[config.mk]
export PLATFORM = ihp-sg13g2
export DESIGN_NAME = fetch_stage_flat
export DESIGN_NICKNAME = d
export VERILOG_FILES = /design/src/rtl/fetch_stage_pkg.sv /design/src/rtl/fetch_stage_if.sv /design/src/rtl/fetch_perf_counters.sv /design/src/rtl/fetch_stage.sv /design/src/flat_wrapper.sv
export SDC_FILE = /design/constraint.sdc
export NUM_CORES = 1
export LEC_CHECK = 0
export ABC_AREA = 1
export BUFFER_PORTS_ARGS = -buffer_cell sg13g2_buf_2
export CAP_MARGIN = 20
export CORE_MARGIN = 20
export CORE_UTILIZATION = 30
export DETAILED_ROUTE_END_ITERATION = 7
export GPL_TIMING_DRIVEN = 0
export PLACE_DENSITY_LB_ADDON = 0.15
export SLEW_MARGIN = 0
export SYNTH_ARGS = -nofsm -noshare
export SYNTH_HDL_FRONTEND = slang
export SYNTH_SLANG_ARGS = --single-unit
[constraint.sdc]
create_clock -name clk -period 2.3 [get_ports clk]
set_input_delay 0.115 -clock clk [delete_from_list [all_inputs] [get_ports clk]]
set_output_delay 0.115 -clock clk [all_outputs]
set_load 0.01 [all_outputs]
[src/rtl/fetch_stage_pkg.sv]
// Shared CPU definitions used by fetch, decode and the hazard unit.
package fetch_stage_pkg;

    // Opcode field position and the halt opcode.
    localparam int unsigned OP_MSB = 15;
    localparam int unsigned OP_LSB = 12;
    localparam logic [3:0] OP_HALT = 4'b0000;

    // Opcode 0001 with bit15 clear: decode treats this as a harmless no-op.
    localparam logic [15:0] BUBBLE_INST = 16'h1000;

    typedef enum logic [0:0] {
        FS_RUN,
        FS_HALTED
    } fetch_state_t;

    function automatic logic is_halt(input logic [15:0] word);
        return word[OP_MSB:OP_LSB] == OP_HALT;
    endfunction

endpackage

[src/rtl/fetch_stage_if.sv]
// Instruction-memory bus between the fetch stage (master) and the memory (slave).
interface fetch_stage_if;

    logic [15:0] imem_addr;
    logic [15:0] imem_data;

    modport master (
        output imem_addr,
        input  imem_data
    );

    modport slave (
        input  imem_addr,
        output imem_data
    );

endinterface

[src/rtl/fetch_perf_counters.sv]
// Fetch and bubble event counters; both clear on reset and wrap at 2^32.
module fetch_perf_counters (
    input  logic        clk,
    input  logic        rst,
    input  logic        fetch_ev,
    input  logic        bubble_ev,
    output logic [31:0] fetch_count,
    output logic [31:0] bubble_count
);

    logic [31:0] fetch_q;
    logic [31:0] bubble_q;

    // Count one per qualifying edge.
    always_ff @(posedge clk) begin
        if (rst) begin
            fetch_q  <= 32'd0;
            bubble_q <= 32'd0;
        end else begin
            if (fetch_ev) begin
                fetch_q <= fetch_q + 32'd1;
            end
            if (bubble_ev) begin
                bubble_q <= bubble_q + 32'd1;
            end
        end
    end

    assign fetch_count  = fetch_q;
    assign bubble_count = bubble_q;

endmodule

[src/rtl/fetch_stage.sv]
// Instruction-fetch stage: owns the PC, drives imem, holds the IF/ID register.
// Optional performance counters are built when FETCH_PERF_EN is defined.
module fetch_stage
    import fetch_stage_pkg::*;
#(
    parameter logic [15:0] RESET_PC = 16'h0000
) (
    input  logic          clk,
    input  logic          rst,
    input  logic          stall,
    input  logic          redirect_valid,
    input  logic [15:0]   redirect_pc,
    fetch_stage_if.master imem,
    output logic [15:0]   PC,
    output logic [15:0]   PCPlus1,
    output logic [15:0]   inst,
    output logic          inst_valid,
    output logic          halted
`ifdef FETCH_PERF_EN
    ,
    output logic [31:0]   fetch_count,
    output logic [31:0]   bubble_count
`endif
);

    fetch_state_t state_q;
    fetch_state_t state_d;

    logic [15:0] pc_q;
    logic [15:0] pc_inc;
    logic [15:0] ifid_pc_q;
    logic [15:0] ifid_pc1_q;
    logic [15:0] ifid_inst_q;
    logic        ifid_valid_q;
    logic        fetch_en;

    assign pc_inc = pc_q + 16'd1;

    // State register.
    always_ff @(posedge clk) begin
        if (rst) begin
            state_q <= FS_RUN;
        end else begin
            state_q <= state_d;
        end
    end

    // Next state: redirect always resumes RUN; a fetched halt parks the stage.
    always_comb begin
        state_d = state_q;
        if (redirect_valid) begin
            state_d = FS_RUN;
        end else if (!stall && state_q == FS_RUN && is_halt(imem.imem_data)) begin
            state_d = FS_HALTED;
        end
    end

    // FSM outputs.
    always_comb begin
        halted   = (state_q == FS_HALTED);
        fetch_en = (state_q == FS_RUN) && !stall && !redirect_valid;
    end

    // PC and IF/ID register; a halt is latched but the PC stays on it.
    always_ff @(posedge clk) begin
        if (rst) begin
            pc_q         <= RESET_PC;
            ifid_pc_q    <= RESET_PC;
            ifid_pc1_q   <= RESET_PC + 16'd1;
            ifid_inst_q  <= BUBBLE_INST;
            ifid_valid_q <= 1'b0;
        end else if (redirect_valid) begin
            pc_q         <= redirect_pc;
            ifid_inst_q  <= BUBBLE_INST;
            ifid_valid_q <= 1'b0;
        end else if (fetch_en) begin
            ifid_pc_q    <= pc_q;
            ifid_pc1_q   <= pc_inc;
            ifid_inst_q  <= imem.imem_data;
            ifid_valid_q <= 1'b1;
            if (!is_halt(imem.imem_data)) begin
                pc_q <= pc_inc;
            end
        end
    end

    assign imem.imem_addr = pc_q;
    assign PC             = ifid_pc_q;
    assign PCPlus1        = ifid_pc1_q;
    assign inst           = ifid_inst_q;
    assign inst_valid     = ifid_valid_q;

`ifdef FETCH_PERF_EN
    logic bubble_ev;

    // Bubbles come from redirects and from stalls while still running.
    assign bubble_ev = redirect_valid || (stall && state_q == FS_RUN);

    fetch_perf_counters u_perf (
        .clk          (clk),
        .rst          (rst),
        .fetch_ev     (fetch_en),
        .bubble_ev    (bubble_ev),
        .fetch_count  (fetch_count),
        .bubble_count (bubble_count)
    );
`endif

endmodule

[src/flat_wrapper.sv]
// flat-port wrapper written by rule: the top's interface ports become plain ports
module fetch_stage_flat import fetch_stage_pkg::*;
#(
    parameter logic [15:0] RESET_PC = 16'h0000
)
  (clk, rst, stall, redirect_valid, redirect_pc, PC, PCPlus1, inst, inst_valid, halted, imem_imem_addr, imem_imem_data);
  fetch_stage_if imem_i ();
  input  logic clk;
  input  logic rst;
  input  logic stall;
  input  logic redirect_valid;
  input  logic [15:0] redirect_pc;
  output logic [15:0] PC;
  output logic [15:0] PCPlus1;
  output logic [15:0] inst;
  output logic inst_valid;
  output logic halted;
  output wire logic [$bits(imem_i.imem_addr)-1:0] imem_imem_addr;
  input wire logic [$bits(imem_i.imem_data)-1:0] imem_imem_data;
  assign imem_imem_addr = imem_i.imem_addr;
  assign imem_i.imem_data = imem_imem_data;
  fetch_stage #(.RESET_PC(RESET_PC)) u_core (.clk(clk), .rst(rst), .stall(stall), .redirect_valid(redirect_valid), .redirect_pc(redirect_pc), .imem(imem_i), .PC(PC), .PCPlus1(PCPlus1), .inst(inst), .inst_valid(inst_valid), .halted(halted));
endmodule
[ihp-sg13g2_excerpts/config.mk]
# Excerpt of ihp-sg13g2/config.mk
# A value set with ?= is a default, which the design's own settings replace.
export DONT_USE_CELLS += \
sg13g2_lgcp_1 \
sg13g2_sighold \
sg13g2_slgcp_1 \
sg13g2_dfrbp_2
export CORE_MARGIN ?= 17.5
export PLACE_DENSITY ?= 0.65
export MIN_ROUTING_LAYER    ?= Metal2
export MAX_ROUTING_LAYER    ?= Metal5
[ihp-sg13g2_excerpts/tech.lef]
# Excerpt of ihp-sg13g2/lef/sg13g2_tech.lef
LAYER Metal1
  TYPE ROUTING ;
  DIRECTION HORIZONTAL ;
  PITCH 0.42 ;
  WIDTH 0.16 ;
END Metal1
LAYER Metal2
  TYPE ROUTING ;
  DIRECTION VERTICAL ;
  PITCH 0.48 ;
  WIDTH 0.20 ;
END Metal2
LAYER Metal3
  TYPE ROUTING ;
  DIRECTION HORIZONTAL ;
  PITCH 0.42 ;
  WIDTH 0.20 ;
END Metal3
LAYER Metal4
  TYPE ROUTING ;
  DIRECTION VERTICAL ;
  PITCH 0.48 ;
  WIDTH 0.20 ;
END Metal4
LAYER Metal5
  TYPE ROUTING ;
  DIRECTION HORIZONTAL ;
  PITCH 0.42 ;
  WIDTH 0.20 ;
END Metal5
# Excerpt of ihp-sg13g2/lef/sg13g2_stdcell.lef
SITE CoreSite
  CLASS CORE ;
  SIZE 0.48 BY 3.78 ;
END CoreSite
[ihp-sg13g2_excerpts/setRC.tcl]
# Excerpt of ihp-sg13g2/setRC.tcl
# kohm/um and pF/um, for estimates until the routed wires are extracted.
set_layer_rc -layer Metal2 -resistance 2.53519E-03 -capacitance 1.69121E-04
set_layer_rc -layer Metal3 -resistance 1.54329E-03 -capacitance 1.82832E-04
set_layer_rc -layer Metal4 -resistance 6.31424E-04 -capacitance 1.66454E-04
set_layer_rc -layer Metal5 -resistance 6.84051E-04 -capacitance 8.57431E-05
set_wire_rc -signal -resistance 2.07259E-03 -capacitance 1.73072E-04
set_wire_rc -clock -resistance 2.48603E-03 -capacitance 1.44812E-04
[ihp-sg13g2_excerpts/cells.lib]
/* An excerpt, not the whole library; the values are those that the flow read. It holds, for a
   selection of cell families, the type with the most total area after synthesis. Some cells of the
   worst setup path after synthesis are included. Delay tables are given for some arcs of that path.
   Everything else is left out. */
/* ihp-sg13g2/lib/sg13g2_stdcell_typ_1p20V_25C.lib */
library (sg13g2_stdcell_typ_1p20V_25C) {
  delay_model : table_lookup;
  capacitive_load_unit (1,pf);
  leakage_power_unit : "1pW";
  time_unit : "1ns";
  voltage_unit : "1V";
  nom_temperature : 25;
  nom_voltage : 1.2;
  operating_conditions (sg13g2_stdcell_typ_1p20V_25C) {
    process : 1;
    temperature : 25;
    voltage : 1.2;
  }
  lu_table_template (TIMING_DELAY_7x7ds1) {
    variable_1 : input_net_transition;
    variable_2 : total_output_net_capacitance;
  }
  cell (sg13g2_a21oi_1) {
    area : 9.072;
    cell_leakage_power : 114.477;
    pin (Y) {
      direction : "output";
      function : "!((A1*A2)+B1)";
      timing () {
        related_pin : "A1";
        timing_sense : negative_unate;
        timing_type : combinational;
        cell_rise (TIMING_DELAY_7x7ds1) {
          index_1 ("0.0186, 0.0966, 0.174, 0.3294, 0.6408, 1.263, 2.5074");
          index_2 ("0.001, 0.0234, 0.039, 0.0648, 0.108, 0.18, 0.3");
          values ( \
            "0.0469102, 0.178703, 0.268736, 0.417645, 0.666346, 1.08112, 1.77306", \
            "0.0726478, 0.211162, 0.301619, 0.450773, 0.700058, 1.11469, 1.80719", \
            "0.0867366, 0.238452, 0.33006, 0.479457, 0.728737, 1.14493, 1.8359", \
            "0.104241, 0.286579, 0.384197, 0.536899, 0.787412, 1.20277, 1.8944", \
            "0.123357, 0.362764, 0.476565, 0.644055, 0.90416, 1.32262, 2.015", \
            "0.142695, 0.469674, 0.613915, 0.814119, 1.10644, 1.5496, 2.25152", \
            "0.167298, 0.610371, 0.806202, 1.06678, 1.42268, 1.93598, 2.69387" \
          );
        }
      }
    }
    pin (A1) {
      direction : "input";
      capacitance : 0.00301392;
    }
    pin (A2) {
      direction : "input";
      capacitance : 0.00304949;
    }
    pin (B1) {
      direction : "input";
      capacitance : 0.00287829;
    }
  }
  cell (sg13g2_dfrbpq_1) {
    area : 48.9888;
    cell_leakage_power : 510.516;
    pin (Q) {
      direction : "output";
      function : "IQ";
      timing () {
        related_pin : "CLK";
        timing_sense : non_unate;
        timing_type : rising_edge;
        cell_rise (TIMING_DELAY_7x7ds1) {
          index_1 ("0.0186, 0.0966, 0.174, 0.3294, 0.6408, 1.263, 2.5074");
          index_2 ("0.001, 0.0234, 0.039, 0.0648, 0.108, 0.18, 0.3");
          values ( \
            "0.156312, 0.221556, 0.264872, 0.336742, 0.456284, 0.655461, 0.98727", \
            "0.193883, 0.259702, 0.303134, 0.374646, 0.494267, 0.693571, 1.02603", \
            "0.219552, 0.28525, 0.328671, 0.400172, 0.519756, 0.718981, 1.05283", \
            "0.258003, 0.323679, 0.367198, 0.438686, 0.558207, 0.75734, 1.0894", \
            "0.313349, 0.378983, 0.422406, 0.494019, 0.613563, 0.812697, 1.14462", \
            "0.389671, 0.455303, 0.498808, 0.570266, 0.689911, 0.889149, 1.22102", \
            "0.492522, 0.55849, 0.601935, 0.673454, 0.793027, 0.992345, 1.32417" \
          );
        }
      }
    }
    pin (CLK) {
      direction : "input";
      capacitance : 0.00276968;
    }
    pin (D) {
      direction : "input";
      capacitance : 0.00141962;
    }
    pin (RESET_B) {
      direction : "input";
      capacitance : 0.00508666;
    }
    ff (IQ,IQN) {
      clear : "RESET_B'";
      clocked_on : "CLK";
      next_state : "D";
    }
  }
  cell (sg13g2_inv_1) {
    area : 5.4432;
    cell_leakage_power : 63.0032;
    pin (Y) {
      direction : "output";
      function : "!(A)";
    }
    pin (A) {
      direction : "input";
      capacitance : 0.00286745;
    }
  }
  cell (sg13g2_nand2_2) {
    area : 10.8864;
    pin (Y) {
      direction : "output";
      function : "!(A*B)";
      timing () {
        related_pin : "A";
        timing_sense : negative_unate;
        timing_type : combinational;
        cell_rise (TIMING_DELAY_7x7ds1) {
          index_1 ("0.0186, 0.0966, 0.174, 0.3294, 0.6408, 1.263, 2.5074");
          index_2 ("0.001, 0.0468, 0.078, 0.1296, 0.216, 0.36, 0.6");
          values ( \
            "0.0204448, 0.0866931, 0.130066, 0.201709, 0.321519, 0.521535, 0.854174", \
            "0.0389719, 0.129352, 0.17423, 0.246253, 0.366263, 0.566894, 0.898911", \
            "0.0479238, 0.162963, 0.213153, 0.287989, 0.408361, 0.608127, 0.94122", \
            "0.0586559, 0.215349, 0.278572, 0.365618, 0.493871, 0.696396, 1.0294", \
            "0.0700427, 0.290943, 0.376267, 0.490198, 0.644725, 0.866484, 1.20814", \
            "0.0791267, 0.387389, 0.510154, 0.665455, 0.870482, 1.14542, 1.53377", \
            "0.0791996, 0.503868, 0.678895, 0.90381, 1.19155, 1.56492, 2.05927" \
          );
        }
      }
    }
    pin (A) {
      direction : "input";
      capacitance : 0.00559162;
    }
    pin (B) {
      direction : "input";
      capacitance : 0.00571313;
    }
  }
  cell (sg13g2_o21ai_1) {
    area : 9.072;
    cell_leakage_power : 126.64;
    pin (Y) {
      direction : "output";
      function : "!((A1+A2)*B1)";
    }
    pin (A1) {
      direction : "input";
      capacitance : 0.00337155;
    }
    pin (A2) {
      direction : "input";
      capacitance : 0.0033406;
    }
    pin (B1) {
      direction : "input";
      capacitance : 0.00320963;
    }
  }
}
Word-level counts from Yosys, hierarchy flattened
Cells that the tools add are included.
W data, S select, Z words.
{ "op_classes": {"mux": 3, "bitwise_logic": 2, "eq_ne": 1, "reduce_logical": 10, "add_sub_neg": 1} }
{ "ops": {"columns": ["cell", "n"], "rows": [
  ["$mux W16", 3],
  ["$add A16 B1 Y16 const B", 1],
  ["$logic_not A4 Y1", 1],
  ["$reduce_and A2 Y1", 2],
  ["$logic_and A1 B1 Y1", 3],
  ["$logic_not A1 Y1", 2],
  ["$ne A2 B2 Y1 const B", 1],
  ["$not A1 Y1", 2],
  ["$reduce_bool A2 Y1", 1],
  ["$reduce_or A2 Y1", 1]
]} }
{ "totals": {"elab_cells": 23, "input_bits": 36, "reg_bits": 66, "out_inout_bits": 66} }

Depth between registers and ports, before layout
{ "depth": {"depth_word": 5, "mapped_depth": 10, "depth_no_buf": 10} }

Least setup slack after synthesis
No wires, ideal clock.
{ "synth_path": {"kind": "flip-flop to flip-flop", "start": "reg u_core.pc_q[0], in the netlist u_core.imem.imem_addr[0]", "end": "reg u_core.pc_q[15], in the netlist u_core.imem.imem_addr[15]", "n_path_buf": 0, "required_ns": 2.174, "slack_ns": 0.777, "path_stages_with_launch": 11, "synth_period_minus_slack_ns": 1.523, "setup_time_ns": 0.126, "arrival_time_ns": 1.397, "path_cell_list": "dfrbpq_1 nand2_2 nor3_2 nand4_1 nor3_2 nand4_1 nor3_2 nand2_2 nand2_2 nand3_1 a21oi_1"} }
{ "synth_between": {"elab_chain_len": 4} }
{ "synth_lines": {"columns": ["element", "line", "source"], "rows": [
  ["start, declared", "fetch_stage.sv:29", "logic [15:0] pc_q;"],
  ["start signal, assigned", "fetch_stage.sv:73", "pc_q <= redirect_pc;"],
  ["start signal, assigned", "fetch_stage.sv:82", "pc_q <= pc_inc;"],
  ["$add A16 B1 Y16", "fetch_stage.sv:37", "assign pc_inc = pc_q + 16'd1;"],
  ["$mux W16", "fetch_stage.sv:81", "if (!is_halt(imem.imem_data)) begin"],
  ["$mux W16", "fetch_stage.sv:76", "end else if (fetch_en) begin"],
  ["$mux W16", "fetch_stage.sv:72", "end else if (redirect_valid) begin"]
]} }
Every way passes these cells. The select of a mux whose other input is x is not followed.
A chain may end at the register's enable or synchronous reset.

Final worst setup path
Ends and elaborated chain as after synthesis.

The excerpt's cells in the synthesized netlist
{ "synth_cells_by_type": {"columns": ["cell", "n", "area_um2"], "rows": [
  ["dfrbpq_1", 66, 3233.3],
  ["a21oi_1", 65, 589.7],
  ["o21ai_1", 48, 435.5],
  ["inv_1", 50, 272.2],
  ["nand2_2", 3, 32.7],
  ["other types (15)", 95, 864.9],
  ["total", 327, 5428.1]
]} }

Worst setup path after synthesis, arc by arc
No wires, ideal clock.
{ "synth_path_start": {"kind": "flip-flop to flip-flop", "launch_clock_arrival_ns": 0.0000} }
{ "synth_path_arcs": {"columns": ["cell", "pins", "edge_in_out", "input_transition_ns", "fanout", "load_cap_pF", "arc_delay_ns", "out_arrival_ns"], "rows": [
  ["dfrbpq_1", "CLK->Q", "rise->rise", 0.0000, 6, 0.0306, 0.2325, 0.2325],
  ["nand2_2", "A->Y", "rise->fall", 0.1320, 3, 0.0136, 0.0905, 0.3230],
  ["nor3_2", "C->Y", "fall->rise", 0.0703, 5, 0.0161, 0.1315, 0.4544],
  ["nand4_1", "A->Y", "rise->fall", 0.1412, 3, 0.0111, 0.1816, 0.6360],
  ["nor3_2", "C->Y", "fall->rise", 0.1690, 4, 0.0114, 0.1350, 0.7711],
  ["nand4_1", "A->Y", "rise->fall", 0.1271, 4, 0.0158, 0.2174, 0.9885],
  ["nor3_2", "C->Y", "fall->rise", 0.2132, 4, 0.0139, 0.1562, 1.1447],
  ["nand2_2", "A->Y", "rise->fall", 0.1470, 3, 0.0113, 0.0870, 1.2317],
  ["nand2_2", "A->Y", "fall->rise", 0.0663, 2, 0.0058, 0.0404, 1.2720],
  ["nand3_1", "A->Y", "rise->fall", 0.0315, 1, 0.0030, 0.0607, 1.3328],
  ["a21oi_1", "A1->Y", "fall->rise", 0.0621, 1, 0.0014, 0.0638, 1.3965]
]} }
{ "synth_path_end": {"arrival_time_ns": 1.3965, "required_ns": 2.1739, "slack_ns": 0.7774} }

==> impl_metrics.toml <==
[cts]
cts.htree.levels = 4
cts_resized = 0
cts_buffer_depth = 2
clkLatencyLatePin_ns = 0.33
clock_sinks = 66
cts_buffers = 17
tritoncts = "built"
cts_setup_buffers = 0
cts_root_buffer = "buf_4"
path_clk_slew_ns = 0.03
ctsHoldBuffers = 18

[die]
core.rowCount = 34
coreArea_sq_mm = 0.0172
die_height_um = 175
pin_count = 102
start_util_pct = 31.5
fp.dieArea_sq_mm = 0.0305
tap_cells = 0
fp.dieW_um = 175

[logic_synthesis]
avgSynthCellArea_sq_um = 16.6
yosysWarnings = 1
synth_top_area_share_pct = 59.6
synth_common_cells = "66 x dfrbpq_1, 65 x a21oi_1, 50 x inv_1, 48 x o21ai_1, 20 x nand2_1"
synth_cells = 327
synthTopCellsByArea = "dfrbpq_1 60%, a21oi_1 11%, o21ai_1 8.0%"
yosysUniqueCellTypes = 20
synth_top_area_cell = "dfrbpq_1"
synth_flop_cell = "dfrbpq_1"
yosysSeqAreaShare_pct = 59.6
post-synth-top-count-cell = "dfrbpq_1"
syn_area_sq_mm = 0.00543
ys_ff_latch = 66

[global_route]
grt_use_metal3_pct = 10.4
groute.layer.metal4.usage_pct = 0
grt_max_degree = 17
grt_busiest_layer = "Metal2"
gr-total-overflow = 0
grt_util_all_layers_pct = 6.54
grt.metal2_usage_pct = 16.5
grt_pass1_vias = 2997
grt_pass1_wl_um = 21600
antenna_found_initial = 0

[placed_design]
gp_congestion = 0.522
dp_hpwl_um = 11500
port_buffers = 101
place_area_sq_mm = 0.00696

[worst_setup_path]
rr_endpoint = "u_core.imem.imem_addr[15]"
end_kind = "register"
critical_path_buf_inv_count = 0
worstPathArrival_ns = 2.13
start_kind = "register"
path_class = "register to register"
worst-path-stages = 10
crit_required_ns = 2.51
crit_chain = "nand2_2 > nor3_2 > nand4_1 > nor3_2 > nand4_1 > nor3_2 > nand2_2 > nand2_2 > nand3_1 > a21oi_1"
cp_slowest_stage_delay_ns = 0.30
cp_slowest_cell = "nand4_1"
worstPathMaxFanout = 6
r2r_cells = 10
reg2reg_slack_ns = 0.37
r2r_start = "u_core.imem.imem_addr[0]"
crit_family = "simple AND/OR/NAND/NOR gates"

[pwr]
powerDensity_mw_per_mm2 = 357
p_comb_share_pct = 8.5
p_int_mw = 2.26
leakage_nw = 625
ir_drop_uv = 3460
seqPwrFrac_pct = 59.6
p_clk_share_pct = 32.0
power_switching_uw = 502
swShare_pct = 18.2

[timing]
fin_crit_ns = 1.93
finalHoldViolCount = 0
max_freq_mhz = 519
fin_setup_tns_ns = 0
maxSlewViolCount = 0
fin_skew_ns = 0.00415
post-route-period-util_pct = 83.7
drv_fanout = 1
slew_headroom_pct = 85.6
tightest_slew_ns = 0.360
setup_viol = 0
grt_setup_unrepaired = "no"

[hold_path]
min_to = "u_core.imem.imem_addr[6]"
holdCritPathClass = "input pin to register"
whs_path_depth = 3
holdCritStartpoint = "redirect_pc[6]"

[drt]
num_vias = 2899
postRouteAntennaNets = 0
wl_per_cell_um = 25.6
drc = 0
drt_first_pass_iters = 4
drtIter0Drc = 101
viasPerCell = 5.15
wl_um = 14400

[final_layout]
layout-drive-gt1-share_pct = 22.2
nNetsFinal = 587
area_growth_pct = 42.6
antenna_cells = 0
fin_area_sq_mm = 0.00774

[outcome]
status = "finished with violations"
violations = "max-fanout violations"

[flow_run]
cap_violations = 0
sequential cells by signal, indices dropped and copies added, names as in the netlist:
register               flops
u_core.inst_valid          1
u_core.PCPlus1            16
u_core.inst               16
u_core.imem.imem_addr     16
u_core.PC                 16
u_core.halted              1
tightest hold or removal path: cells and delay by family:
family | cells | cell delay [ns]
buf+inv | 1 | 0.06
compound gates | 2 | 0.14
per-stage QoR:
step	utilization (%)	hold slack, ns	total power, mW	cells	setup slack, ns
final	45.0	0.0204	2.76	563	0.375
after global routing	45.0	0.00195	2.88	563	0.187
after CTS	44.9	0.00490	2.79	562	0.373
after floorplan	-	0.214	1.76	392	0.777
after global placement	39.6	0.276	1.87	493	0.457
after detailed placement	40.4	0.279	1.88	513	0.389
layout make-up:
cell class                 instances  area, sq um
timing repair buffer             140         1370
multi-input combinational        191         1780
sequential                        66         3230
tie                               66          479
fill                            1090         9470
inverter                          50          272
buffer                            19          138
clock buffer                      17          392
clock inverter                    14         76.2
power groups by stage:
stage	clock [mW]	sequential (mW)	combinational (mW)
finish	0.884	1.65	0.234
global route	0.960	1.65	0.264
CTS	0.908	1.65	0.237
detailed placement	0	1.66	0.217
global placement	0	1.66	0.206
floorplan	0	1.67	0.0918
how the worst max path moves through the flow:
stage	start	end	slack, ns
after floorplan	u_core.imem.imem_addr[0]	u_core.imem.imem_addr[15]	0.78
after global placement	u_core.imem.imem_addr[0]	u_core.imem.imem_addr[15]	0.46
after detailed placement	u_core.imem.imem_addr[0]	u_core.imem.imem_addr[15]	0.39
after CTS	u_core.imem.imem_addr[0]	u_core.imem.imem_addr[15]	0.37
after global routing	u_core.imem.imem_addr[0]	u_core.imem.imem_addr[14]	0.19
final	u_core.imem.imem_addr[0]	u_core.imem.imem_addr[15]	0.37
cells in the final DEF, fill, tap and decap left out, types with 3 or more instances in the layout:
cell type      count
nand2b_1           3
nand2_2            3
xnor2_1            6
nor3_2             4
buf_2            101
a22oi_1           16
nand3_1            4
inv_1             64
buf_8             16
dfrbpq_1          66
o21ai_1           48
buf_1             39
nand2_1           20
dlygate4sd3_1     19
a21oi_1           65
nor2_1            14
tiehi             66
kinds of logic after synthesis:
kind of cell / Yosys count / share of synthesized area, %
other: 1 / 0.134
AND/OR/NAND/NOR: 55 / 8.79
XOR/XNOR: 7 / 1.87
buffers and inverters: 69 / 7.55
AO/OA/AOI/OAI: 129 / 22.1
flip-flops: 66 / 59.6
layer usage:
| layer | part of all wire (%) | wire length (um) | vias up |
|---|---|---|---|
| Metal3 | 45 | 6450 | 40 |
| Metal2 | 54 | 7790 | 1317 |
| Metal5 | 0 | 0 | - |
| Metal4 | 1.4 | 199 | 0 |
| Metal1 | - | - | 1542 |
Power figures use the tool's default switching activity.
